$ cat src/rtl/temp_bcd_converter.sv
// -----------------------------------------------------------------------------
// temp_bcd_converter
//
// Converts an unsigned binary temperature reading into packed BCD digits for
// the seven-segment driver. It uses the sequential shift-add-3 (double-dabble)
// method and handles one input bit per clock. A leading-zero blank mask is
// produced with the digits, so the display stage needs no division logic.
//
// Ports
//   clk      in   system clock, rising-edge active
//   rst      in   synchronous reset, active-low
//   bin_in   in   SIZE-bit unsigned value, sampled when start is accepted
//   start    in   conversion request, accepted only when idle
//   busy     out  high while a conversion is in flight
//   done     out  one-cycle pulse in the cycle bcd_out/blank update
//   bcd_out  out  DIGITS packed BCD nibbles, [3:0] = ones
//   blank    out  bit i set when digit i is a leading zero (bit 0 never set)
// -----------------------------------------------------------------------------
module temp_bcd_converter #(
  parameter int SIZE   = 8,
  parameter int DIGITS = 3
) (
  input  logic                  clk,
  input  logic                  rst,
  input  logic [SIZE-1:0]       bin_in,
  input  logic                  start,
  output logic                  busy,
  output logic                  done,
  output logic [4*DIGITS-1:0]   bcd_out,
  output logic [DIGITS-1:0]     blank
);

  localparam int BW = 4 * DIGITS;
  localparam int CW = $clog2(SIZE + 1);
  localparam logic [CW-1:0] LAST = CW'(SIZE - 1);

  typedef enum logic [0:0] {IDLE, SHIFT} state_t;

  state_t          state_q,   state_d;
  logic [SIZE-1:0] shreg_q,   shreg_d;
  logic [BW-1:0]   scratch_q, scratch_d;
  logic [CW-1:0]   cnt_q,     cnt_d;
  logic            busy_q,    busy_d;
  logic            done_q,    done_d;
  logic [BW-1:0]   bcd_q,     bcd_d;
  logic [DIGITS-1:0] blank_q, blank_d;

  logic [BW-1:0]   shift_scr;
  logic [SIZE-1:0] shift_sh;

  // Add 3 to every nibble that is 5 or more, so that the following doubling
  // carries correctly into the next decimal digit. A nibble never exceeds 12.
  function automatic logic [BW-1:0] add3_all(input logic [BW-1:0] s);
    logic [BW-1:0] r;
    r = s;
    for (int i = 0; i < DIGITS; i++) begin
      if (s[4*i +: 4] >= 4'd5) r[4*i +: 4] = s[4*i +: 4] + 4'd3;
    end
    return r;
  endfunction

  // Walk from the most significant digit down: a digit is blanked only while
  // it and every digit above it are zero. The ones digit is always shown.
  function automatic logic [DIGITS-1:0] blank_mask(input logic [BW-1:0] d);
    logic [DIGITS-1:0] m;
    logic              hz;
    m  = '0;
    hz = 1'b1;
    for (int i = DIGITS - 1; i >= 1; i--) begin
      hz   = hz & (d[4*i +: 4] == 4'd0);
      m[i] = hz;
    end
    return m;
  endfunction

  // State register
  always_ff @(posedge clk) begin
    if (!rst) begin
      state_q   <= IDLE;
      shreg_q   <= '0;
      scratch_q <= '0;
      cnt_q     <= '0;
      busy_q    <= 1'b0;
      done_q    <= 1'b0;
      bcd_q     <= '0;
      blank_q   <= '0;
    end else begin
      state_q   <= state_d;
      shreg_q   <= shreg_d;
      scratch_q <= scratch_d;
      cnt_q     <= cnt_d;
      busy_q    <= busy_d;
      done_q    <= done_d;
      bcd_q     <= bcd_d;
      blank_q   <= blank_d;
    end
  end

  // Next-state logic
  always_comb begin
    state_d   = state_q;
    shreg_d   = shreg_q;
    scratch_d = scratch_q;
    cnt_d     = cnt_q;
    busy_d    = busy_q;
    done_d    = 1'b0;
    bcd_d     = bcd_q;
    blank_d   = blank_q;

    // One double-dabble step: adjust, then shift {scratch, shreg} left by one.
    {shift_scr, shift_sh} = {add3_all(scratch_q), shreg_q} << 1;

    case (state_q)
      IDLE: begin
        if (start) begin
          shreg_d   = bin_in;
          scratch_d = '0;
          cnt_d     = '0;
          busy_d    = 1'b1;
          state_d   = SHIFT;
        end
      end
      SHIFT: begin
        scratch_d = shift_scr;
        shreg_d   = shift_sh;
        cnt_d     = cnt_q + CW'(1);
        // The last input bit has just entered the scratch: publish the result.
        if (cnt_q == LAST) begin
          bcd_d   = shift_scr;
          blank_d = blank_mask(shift_scr);
          done_d  = 1'b1;
          busy_d  = 1'b0;
          state_d = IDLE;
        end
      end
      default: state_d = IDLE;
    endcase
  end

  assign busy    = busy_q;
  assign done    = done_q;
  assign bcd_out = bcd_q;
  assign blank   = blank_q;

endmodule

$ cat config.mk
export PLATFORM = ihp-sg13g2
export DESIGN_NAME = temp_bcd_converter
export DESIGN_NICKNAME = d
export VERILOG_FILES = /design/src/rtl/temp_bcd_converter.sv
export SDC_FILE = /design/constraint.sdc
export NUM_CORES = 1
export LEC_CHECK = 0
export BUFFER_PORTS_ARGS = -buffer_cell sg13g2_buf_2
export CORE_AREA = 20 20 103 106
export CTS_CLUSTER_DIAMETER = 50
export DETAILED_ROUTE_END_ITERATION = 12
export DIE_AREA = 0 0 123 126
export PLACE_DENSITY = 0.87
export SLEW_MARGIN = 20
export SYNTH_ARGS = -nofsm -noshare
export SYNTH_HDL_FRONTEND = slang
export SYNTH_SLANG_ARGS = --single-unit
$ cat constraint.sdc
create_clock -name clk -period 1.1 [get_ports clk]
set_input_delay 0.22 -clock clk [delete_from_list [all_inputs] [get_ports clk]]
set_output_delay 0.22 -clock clk [all_outputs]
set_load 0.05 [all_outputs]
Word level (Yosys, flattened, before mapping)
Cells that the tools add are included.
{ "word_totals": {"register_bits": 41, "elab_cells": 41, "out_inout_bits": 17} }
{ "op_classes": {"addsub": 4, "n_bitwise": 2, "eq_ne": 3, "reduce_logical": 5, "mux": 16, "magnitude_cmp": 3} }
{ "ops": {"columns": ["operator", "count"], "rows": [
  ["case mux 12 bit (2 select lines)", 1],
  ["case mux 8 bit (2 select lines)", 1],
  ["greater-or-equal comparator 4 x 3 -> 1 bit, second input constant", 3],
  ["2-to-1 mux 12 bit", 1],
  ["2-to-1 mux 4 bit", 3],
  ["adder 4 x 2 -> 4 bit, second input constant", 2],
  ["zero test 4 bit", 2],
  ["2-to-1 mux 8 bit", 1],
  ["case mux 4 bit (2 select lines)", 1],
  ["AND reduction 2 bit", 3],
  ["2-to-1 mux 1 bit", 5],
  ["adder 4 x 1 -> 4 bit, second input constant", 1],
  ["== test 4 x 3 -> 1 bit, second input constant", 1],
  ["case mux 1 bit (2 select lines)", 2],
  ["adder 3 x 2 -> 3 bit, second input constant", 1],
  ["2-to-1 mux 3 bit", 1],
  ["!= test 2 x 1 -> 1 bit, second input constant", 1],
  ["!= test 2 bit, second input constant", 1],
  ["bitwise AND 1 bit", 1],
  ["inverter 1 bit", 1]
]} }

Longest topological paths before layout
Gate-level depths: netlist of the first run.
{ "logic_depth": {"word_depth": 4, "ltp_mapped": 7, "depth_no_buf": 5} }

Least setup slack after synthesis of the first run
Ideal clock, no wire load.
{ "synth_timing": {"path_type": "flip-flop to flip-flop", "from": "register cnt_q[0]", "to": "register bcd_q[0] (netlist: bcd_out[0])", "path_buffers": 1, "path_slack_ps": 129, "synth_period_minus_slack_ps": 971, "t_arrival_ps": 845, "t_required_ps": 974, "stages_incl_launch_ff": 6, "path_cell_list": "dfrbpq_1 nand3_1 nor3_2 buf_1 nand2b_1 a21oi_1"} }
{ "synth_between": {"elab_chain_len": 2} }
{ "synth_lines": {"columns": ["element", "line_no", "source"], "rows": [
  ["start: declaration", "42", "logic [CW-1:0] cnt_q, cnt_d;"],
  ["start signal: assignment", "91", "cnt_q <= cnt_d;"],
  ["== test 4 x 3 -> 1 bit", "128", "if (cnt_q == LAST) begin"],
  ["AND reduction 2 bit (no line)", null, null],
  ["end signal: assignment", "85", "bcd_q <= '0;"],
  ["end signal: assignment", "94", "bcd_q <= bcd_d;"],
  ["end: declaration", "45", "logic [BW-1:0] bcd_q, bcd_d;"]
]} }
No other way between the ends.
A chain may end at the register's enable or synchronous reset.

Worst setup path after layout of the first run
{ "layout_timing": {"from": "register scratch_q[8]", "to": "register blank_q[2] (netlist: blank[2])"} }
{ "layout_between": {"elab_chain_len": 3} }
{ "layout_lines": {"columns": ["element", "line_no", "source"], "rows": [
  ["start: declaration", "41", "logic [BW-1:0] scratch_q, scratch_d;"],
  ["start signal: assignment", "90", "scratch_q <= scratch_d;"],
  ["greater-or-equal comparator 4 x 3 -> 1 bit / adder 3 x 2 -> 3 bit (equally long branches)", "57", "if (s[4*i +: 4] >= 4'd5) r[4*i +: 4] = s[4*i +: 4] + 4'd3;"],
  ["2-to-1 mux 3 bit (*)", "57", null],
  ["zero test 4 bit (*)", "70", "hz = hz & (d[4*i +: 4] == 4'd0);"],
  ["end signal: assignment", "95", "blank_q <= blank_d;"],
  ["end: declaration", "46", "logic [DIGITS-1:0] blank_q, blank_d;"]
]} }
Every way passes the cells marked *; elsewhere a longest branch is shown, timed or not.

==> results of run 1 <==
## flip-flops by register name, indices dropped and copies added, names as in the netlist
signal     flops
bcd_out       12
cnt_q          4
busy           1
done           1
shreg_q        8
scratch_q     12
state_q        1
blank          2
## cell type report
cell class,instances,area share (%)
inverter,15,1.799
sequential,41,43.33
tie,42,6.570
multi-input combinational,165,33.09
clock inverter,7,0.8213
clock buffer,9,2.816
timing repair buffer,58,11.58
## power groups by stage
| stage | Sequential [µW] | Clock, µW | Combinational [µW] |
|---|---|---|---|
| after floorplan | 2080 | 0 | 89.7 |
| after global placement | 2080 | 0 | 137 |
| after detailed placement | 2080 | 0 | 140 |
| after CTS | 2050 | 675 | 141 |
| after global routing | 2050 | 734 | 163 |
| final | 2050 | 658 | 145 |
## path summary, 6_finish.rpt
check | from | end | cells past startpoint
worst min register to register | busy | busy | 2
worst max register to register | scratch_q[8] | blank[2] | 6
worst min-delay path | rst | bcd_out[3] | 2
worst max-delay path | scratch_q[8] | blank[2] | 6
## worst register-to-register path: stages, from the launching register on
cell and delay, ps:
dfrbpq_1 200, nor2_1 110, mux2_1 210, nor3_1 130
nand3b_1 140, buf_1 100, o21ai_1 30
## synth_stat cells, drive strengths merged
library cell / n
nand3: 4
nand4: 1
nor3: 16
nor2b: 7
mux2: 9
dfrbpq: 41
buf: 14
tielo: 1
a21oi: 43
nand2b: 5
inv: 15
or2: 2
nor2: 29
a22oi: 1
o21ai: 11
tiehi: 1
nand3b: 5
and2: 4
nand2: 23
a21o: 3
xnor2: 2
## cell families (layout without fill, tap and decap cells)
family | after synthesis | count (layout) | synth area share, %
AOI/OAI and AO/OA | 58 | 58 | 14.39
xor gates and xnor gates | 2 | 2 | 0.7752
other | 2 | 42 | 0.3876
DFF | 41 | 41 | 53.63
muxes | 9 | 9 | 4.361
and+or+nand+nor | 96 | 96 | 21.46
buffers and inverters | 29 | 89 | 4.990
## what timing repair did
action                                  in CTS  in global routing
endpoints found under the setup margin       0                  2
gates resized for setup                      0                  1
hold endpoints to repair                     0                  0
setup buffers                                0                  4
## per-layer routing
layer   GRT usage, %  part of all wire (%)  up-vias
Metal1             -                     -      975
Metal2         16.62                    57      738
Metal3         8.042                    40       27
Metal4             0                   2.2        2
Metal5             0                 0.095        -
## stage by stage
step	instance area, µm²	setup TNS [ps]
finish	4639	0
global route	4639	-56.71
CTS	4609	0
detailed placement	4440	0
global placement	4440	0
floorplan	4035	0
==> results.tsv, run 1 <==
stage	metric	value	unit
outcome	status	finished, final reports clean	
power_and_ir_drop	p_leak	0.1587	µW
logic_synthesis	yosysTopAreaCell	dfrbpq_1	
logic_synthesis	syn_area	3745	µm²
power_and_ir_drop	switching_share	15.44	%
layout	syn2layout_area_growth	23.89	%
logic_synthesis	synth_cells	237	
worst_setup_path	cp.required	1200	ps
placed_design	gp_congestion	0.4833	
worst_setup_path	critPathKind	flop to flop	
layout	nets	343	
clock_tree	clk_pin_slew_worst_paths	40	ps
placed_design	place_ws	77.01	ps
logic_synthesis	ys_seq_area_share	53.63	%
logic_synthesis	synth_cell_type_count	24	
timing	rsz0062_at_grt	yes	
timing	finalClockSkew	4.588	ps
die	well_tap_count	0	
route	vias_per_cell	5.169	
layout	instances_no_fill	337	
logic_synthesis	ys_ff_latch	41	
power_and_ir_drop	p_int	2414	µW
clock_tree	cts.sinks	41	
power_and_ir_drop	seqPwrFrac	71.9	%
route	routed_wl	6286	µm
die	die_h	126	µm
global_routing	antenna_found_initial	0	
timing	relSlewSlack	91.03	%
layout	diodes	0	
worst_setup_path	worstSetupEndpointType	flop	
timing	worst_slack	54.81	ps
power_and_ir_drop	clockPowerShare	23.0	%
clock_tree	numCtsBuffers	9	
run	drv_cap	0	
route	drt_iter0_markers	78	
layout	drive_above_1_share	13.06	%
timing	final.period_utilization	95.02	%
timing	timing.hold.ws	181.0	ps
global_routing	grt_pass1_vias	1697	
layout	multi_input_area	1535	µm²
global_routing	grt.total_usage	5.855	%
layout	fillers	352	
timing	timing.fmax	956.8	MHz
global_routing	grt_max_degree	9	
worst_setup_path	crit_fanout	4	
placed_design	post-place-cells	317	
power_and_ir_drop	max-vdd-ir-drop	4.515	mV
layout	mostFrequentLayoutCells	a21oi_1 (43), tiehi (41), dfrbpq_1 (40)	
power_and_ir_drop	power_frac_comb	5.1	%
worst_setup_path	cpPeakStageDelay	210	ps
die	die-area	15500	µm²
route	avgRoutedWirePerCell	18.65	µm
clock_tree	clk_path_buf_depth	2	
route	wl_metal3	2529	µm
layout	layout_commonest_cell	a21oi_1	
placed_design	dp_hpwl	4998	µm
placed_design	portBuffers	26	
die	start_util	54.55	%
worst_setup_path	crit_slowest_cell	mux2_1	
clock_tree	cts-root-buf	buf_4	
logic_synthesis	syn_avg_cell_area	15.80	µm²
worst_setup_path	reg2reg_slack	50	ps
worst_setup_path	path_buf_inv	1	
die	ios	28	
layout	utilization	67.57	%
clock_tree	insertion_delay	220	ps
route	drt-pass1-iter-count	4	
power_and_ir_drop	p_total	2855	µW
global_routing	grt_pass1_wl	10250	µm
die	row_count	22	
logic_synthesis	synth.area.top_cells	dfrbpq_1 (54%), a21oi_1 (10%), nor2_1 (5.6%)	
route	dr_wl_metal4	137	µm
timing	timing.final.max_slew_violations	0	
logic_synthesis	yosysWarnings	1	
clock_tree	cts_hold_buf	0	
clock_tree	cts_max_level	3	
timing	drv_fanout	0	
route	drcViolationCount	0	
timing	setup_viol	0	
power_and_ir_drop	cellPowerDensity	615.4	nW/µm²
worst_setup_path	crit_arrival	1140	ps
route	antenna_left	0	
timing	hold_viol	0	
die	core	6866	µm²
worst_setup_path	crit_family	simple AND/OR/NAND/NOR gates	
min_path	hp-class	primary input to flop	
timing	layout_min_cycle_time	1045	ps
die	die_w	123	µm
logic_synthesis	yosysTopAreaCellShare	53.63	%
timing	max_slew.worst_pin.slew	224.9	ps
worst_setup_path	crit_chain	nor2_1 > mux2_1 > nor3_1 > nand3b_1 > buf_1 > o21ai_1	
worst_setup_path	cp-start-kind	flop	
route	via_count	1742	
global_routing	grt-ovfl-total	0	
power_and_ir_drop	p_switching	440.8	µW
clock_tree	cts_tree	built	
route	wl_metal2	3612	µm
layout	seq_area	2010	µm²
Note: power is estimated with default switching activity, not from simulation.
==> inputs of run 2 (changes only) <==
--- a/config.mk
+++ b/config.mk
@@ -6,11 +6,12 @@
 export NUM_CORES = 1
 export LEC_CHECK = 0
 export BUFFER_PORTS_ARGS = -buffer_cell sg13g2_buf_2
-export CORE_AREA = 20 20 103 106
+export CAP_MARGIN = 20
+export CORE_AREA = 20 20 108 111
 export CTS_CLUSTER_DIAMETER = 50
 export DETAILED_ROUTE_END_ITERATION = 12
-export DIE_AREA = 0 0 123 126
-export PLACE_DENSITY = 0.87
+export DIE_AREA = 0 0 128 131
+export PLACE_DENSITY = 0.8
 export SLEW_MARGIN = 20
 export SYNTH_ARGS = -nofsm -noshare
 export SYNTH_HDL_FRONTEND = slang
==> run 2 against run 1 <==
Count of clock-buffer cells in the layout did not move. Critical path depth fell by 1. Sequential share of layout area grew 0.68 points. Combinational power fell by 5%. Hold slack lost 8.3 ps. Global-route usage is 0.43 points lower. Final cell count down 1.8%. Clock power increased by 3%. Design area decreased by 1.6%. Via count shrank 0.57%.
==> results.tsv, run 2 (synthesized netlist as in run 1, its figures left out) <==
stage	metric	value	unit
clock_tree	cts_max_level	3	
timing	relSlewSlack	92.96	%
timing	max_slew.worst_pin.slew	176.5	ps
worst_setup_path	cp-start-kind	flop	
worst_setup_path	crit_slowest_cell	dfrbpq_1	
timing	timing.fmax	979.1	MHz
global_routing	grt-ovfl-total	0	
layout	diodes	0	
run	drv_cap	0	
route	wl_metal3	2559	µm
min_path	hp-class	primary input to flop	
worst_setup_path	rr_endpoint	blank[1]	
die	die-area	16770	µm²
die	well_tap_count	0	
route	dr_wl_metal4	246	µm
placed_design	dp_hpwl	4957	µm
worst_setup_path	crit_fanout	4	
route	vias_per_cell	5.233	
clock_tree	cts_tree	built	
die	row_count	23	
timing	hold_viol	0	
clock_tree	cts.sinks	41	
worst_setup_path	worstSetupEndpointType	flop	
timing	finalClockSkew	2.304	ps
clock_tree	cts-root-buf	buf_4	
worst_setup_path	critPathKind	flop to flop	
layout	multi_input_area	1535	µm²
route	antenna_left	0	
timing	final.period_utilization	92.85	%
global_routing	grt_pass1_wl	10100	µm
layout	mostFrequentLayoutCells	a21oi_1 (43), dfrbpq_1 (41), tiehi (41)	
global_routing	grt_max_degree	9	
clock_tree	numCtsBuffers	9	
die	die_w	128	µm
worst_setup_path	rr_startpoint	scratch_q[8]	
die	core	7637	µm²
timing	drv_fanout	0	
layout	fillers	416	
clock_tree	cts_hold_buf	0	
clock_tree	cts_setup_buffers	0	
global_routing	antenna_found_initial	0	
clock_tree	clk_path_buf_depth	2	
timing	timing.final.max_slew_violations	0	
route	wl_metal2	3479	µm
worst_setup_path	path_buf_inv	0	
layout	syn2layout_area_growth	21.85	%
global_routing	grt.total_usage	5.424	%
power_and_ir_drop	max-vdd-ir-drop	4.385	mV
worst_setup_path	crit_chain	nor2_1 > mux2_1 > nor3_1 > nand3b_1 > o21ai_1	
layout	layout_commonest_cell	a21oi_1	
power_and_ir_drop	cellPowerDensity	628.2	nW/µm²
worst_setup_path	cpPeakStageDelay	210	ps
global_routing	grt_pass1_vias	1701	
route	via_count	1732	
clock_tree	insertion_delay	230	ps
worst_setup_path	cp.depth	5	
worst_setup_path	crit_family	simple AND/OR/NAND/NOR gates	
route	drt_iter0_markers	93	
worst_setup_path	cp-startpoint	scratch_q[8]	
outcome	status	finished, final reports clean	
layout	nets	337	
timing	setup_viol	0	
timing	finalSetupTns	0	ps
worst_setup_path	setup.worst_path.end	blank[1]	
worst_setup_path	cp.required	1210	ps
route	drcViolationCount	0	
die	start_util	49.04	%
layout	utilization	59.75	%
clock_tree	clk_pin_slew_worst_paths	40	ps
placed_design	portBuffers	26	
layout	drive_above_1_share	12.69	%
die	die_h	131	µm
route	drt-pass1-iter-count	4	
placed_design	gp_congestion	0.4694	
worst_setup_path	crit_arrival	1130	ps
die	ios	28	
worst_setup_path	reg2reg_slack	80	ps
timing	rsz0062_at_grt	no	
timing	layout_min_cycle_time	1021	ps
clock_tree	ctsResizeCount	0	
power_and_ir_drop	p_leak	0.2105	µW
worst_setup_path	reg2reg_depth	5	
route	routed_wl	6285	µm
layout	seq_area	2009	µm²
route	avgRoutedWirePerCell	18.99	µm
run 2: through the flow:
stage / hold slack, ps / power, µW / std cells / setup slack, ps / cell area [µm²]
global placement: 276.8 / 2212 / 315 / 148.0 / 4393
CTS: 161.1 / 2879 / 331 / 64.45 / 4561
floorplan: 271.0 / 2169 / 277 / 128.6 / 4035
detailed placement: 275.5 / 2214 / 315 / 74.90 / 4393
finish: 172.8 / 2867 / 331 / 78.63 / 4563
global route: 156.6 / 2958 / 331 / 6.704 / 4563
run 2: where the power goes:
group / total, µW / internal, µW / switching, µW
Sequential: 2050 / 2040 / 10.4
Combinational: 138 / 50.4 / 87.9
Clock: 677 / 320 / 357
Total: 2870 / 2410 / 455
run 2: final cells by class:
| cell class | count | share of cell area, % |
|---|---|---|
| timing repair buffer | 52 | 10.14 |
| clock inverter | 7 | 0.8350 |
| multi-input combinational | 165 | 33.64 |
| clock buffer | 9 | 2.863 |
| tie | 42 | 6.680 |
| sequential | 41 | 44.02 |
| inverter | 15 | 1.829 |
run 2: worst min path at each step:
| stage | startpoint | to | slack, ps | cells past startpoint |
|---|---|---|---|---|
| floorplan | shreg_q[2] | shreg_q[3] | 270 | 2 |
| global placement | shreg_q[4] | shreg_q[5] | 280 | 2 |
| detailed placement | busy | busy | 280 | 2 |
| CTS | rst | bcd_out[3] | 160 | 2 |
| global route | rst | bcd_out[3] | 160 | 2 |
| finish | rst | bcd_out[3] | 170 | 2 |
run 2: layer usage:
layer	vias up	GRT usage (%)	part of all wire [%]
Metal5	-	0	0
Metal4	0	0	3.9
Metal3	37	7.692	41
Metal2	734	14.74	55
Metal1	961	-	-
run 2: worst reg2reg max path, stage by stage (launching register included):
cell	delay, ps
dfrbpq_1	210
nor2_1	120
mux2_1	210
nor3_1	130
nand3b_1	140
o21ai_1	100
==> inputs of run 3 (changes only) <==
==> constraint.sdc (replaced) <==
create_clock -name clk -period 1.1 [get_ports clk]
set_input_delay 0.055 -clock clk [delete_from_list [all_inputs] [get_ports clk]]
set_output_delay 0.055 -clock clk [all_outputs]
set_load 0.05 [all_outputs]
==> run 3 against run 2 <==
Clock power down 3%. Die area unchanged. Final cell count down 0.30%. Core utilization down 0.50 points. Hold slack worse by 150 ps. Sequential power about the same. Maximum frequency down 2.2%. Global-route usage about the same. Combinational power about the same. Sequential share of layout area up 0.41 points. Largest cell class unchanged. Non-clock buffer count down 1.
==> results.tsv, run 3 (synthesized netlist as in run 1, its figures left out) <==
stage	metric	value	unit
outcome	status	finished, final reports clean	
clock_tree	insertion_delay	230	ps
route	drt_iter0_markers	91	
die	well_tap_count	0	
timing	setup_viol	0	
route	drcViolationCount	0	
run	drv_cap	0	
route	antenna_left	0	
worst_setup_path	crit_chain	nand3_1 > nor3_2 > buf_2 > buf_1 > nor2b_1 > a21oi_1 > nor2_1	
power_and_ir_drop	p_total	2848	µW
timing	final.period_utilization	94.99	%
die	start_util	49.04	%
placed_design	place_area	4353	µm²
placed_design	dp_hpwl	5085	µm
route	via_count	1731	
route	avgRoutedWirePerCell	19.41	µm
clock_tree	clk_pin_slew_worst_paths	40	ps
worst_setup_path	crit_arrival	1150	ps
timing	max_slew.worst_pin.slew	200.9	ps
worst_setup_path	path_buf_inv	2	
worst_setup_path	cp-start-kind	flop	
placed_design	portBuffers	26	
die	ios	28	
worst_setup_path	crit_family	simple AND/OR/NAND/NOR gates	
power_and_ir_drop	max-vdd-ir-drop	5.571	mV
min_path	hp-class	primary input to flop	
worst_setup_path	cp.required	1210	ps
layout	diodes	0	
die	die-area	16770	µm²
clock_tree	cts_max_level	3	
timing	timing.hold.ws	26.74	ps
route	wl_metal2	3661	µm
timing	relSlewSlack	91.99	%
clock_tree	cts.sinks	41	
route	drt-pass1-iter-count	4	
timing	layout_min_cycle_time	1045	ps
layout	utilization	59.25	%
timing	finalClockSkew	6.678	ps
timing	timing.final.max_slew_violations	0	
layout	syn2layout_area_growth	20.83	%
global_routing	grt_max_degree	9	
worst_setup_path	crit_slowest_cell	dfrbpq_1	
clock_tree	cts-root-buf	buf_4	
route	vias_per_cell	5.245	
timing	finalSetupTns	0	ps
timing	timing.fmax	957.1	MHz
worst_setup_path	crit_fanout	7	
die	core	7637	µm²
route	wl_metal3	2589	µm
global_routing	grt_pass1_wl	10250	µm
layout	finalInstanceArea	4525	µm²
timing	drv_fanout	0	
layout	drive_above_1_share	12.42	%
worst_setup_path	cpPeakStageDelay	230	ps
timing	hold_viol	0	
layout	layout_commonest_cell	a21oi_1	
global_routing	grt.total_usage	5.454	%
clock_tree	clk_path_buf_depth	2	
clock_tree	cts_tree	built	
layout	nets	336	
worst_setup_path	critPathKind	flop to flop	
power_and_ir_drop	cellPowerDensity	629.4	nW/µm²
die	die_w	128	µm
power_and_ir_drop	p_leak	0.2044	µW
global_routing	antenna_found_initial	0	
placed_design	gp_congestion	0.4694	
die	row_count	23	
global_routing	grt-ovfl-total	0	
clock_tree	numCtsBuffers	9	
route	dr_wl_metal4	154	µm
layout	mostFrequentLayoutCells	a21oi_1 (43), tiehi (41), dfrbpq_1 (40)	
worst_setup_path	reg2reg_slack	60	ps
die	die_h	131	µm
route	routed_wl	6405	µm
timing	rsz0062_at_grt	no	
worst_setup_path	worstSetupEndpointType	flop	
global_routing	grt_pass1_vias	1719	
[run 3: report_power, final]
group | total (µW) | switching [µW] | internal, µW
Combinational | 135 | 87.3 | 47.5
Clock | 658 | 339 | 319
Sequential | 2060 | 12.4 | 2040
[run 3: area by class of cell]
cell class              count  area (µm²)
flip-flops and latches     41        2010
clock inverters             7       38.10
inverters                  15       83.46
clock buffers               9       130.6
repair buffers             51       422.8
multi-input cells         165        1535
fillers                   448        3112
tie cells                  42       304.8
[run 3: through the flow]
step	std cells	setup slack, ps
final	330	55.13
after global routing	330	6.190
after CTS	330	61.47
after detailed placement	314	77.98
after global placement	314	124.6
after floorplan	277	128.6
[run 3: worst paths after layout]
check,start,endpoint,depth (start not counted)
setup / recovery,cnt_q[1],bcd_out[4],7
hold / removal,rst,bcd_out[3],2
setup reg to reg,cnt_q[1],bcd_out[4],7
hold reg to reg,busy,busy,2
[run 3: what timing repair did]
item                                    in CTS  in global routing
hold buffers                                 0                  0
endpoints found under the setup margin       0                  2
resized for setup                            0                  2
setup buffers                                0                  0
[run 3: per-layer routing]
| metal | vias to the layer above | track usage [%] | part of all wire (%) |
|---|---|---|---|
| Metal2 | 735 | 14.85 | 57 |
| Metal3 | 33 | 7.714 | 40 |
| Metal4 | 0 | 0 | 2.4 |
| Metal1 | 963 | - | - |
| Metal5 | - | 0 | 0 |
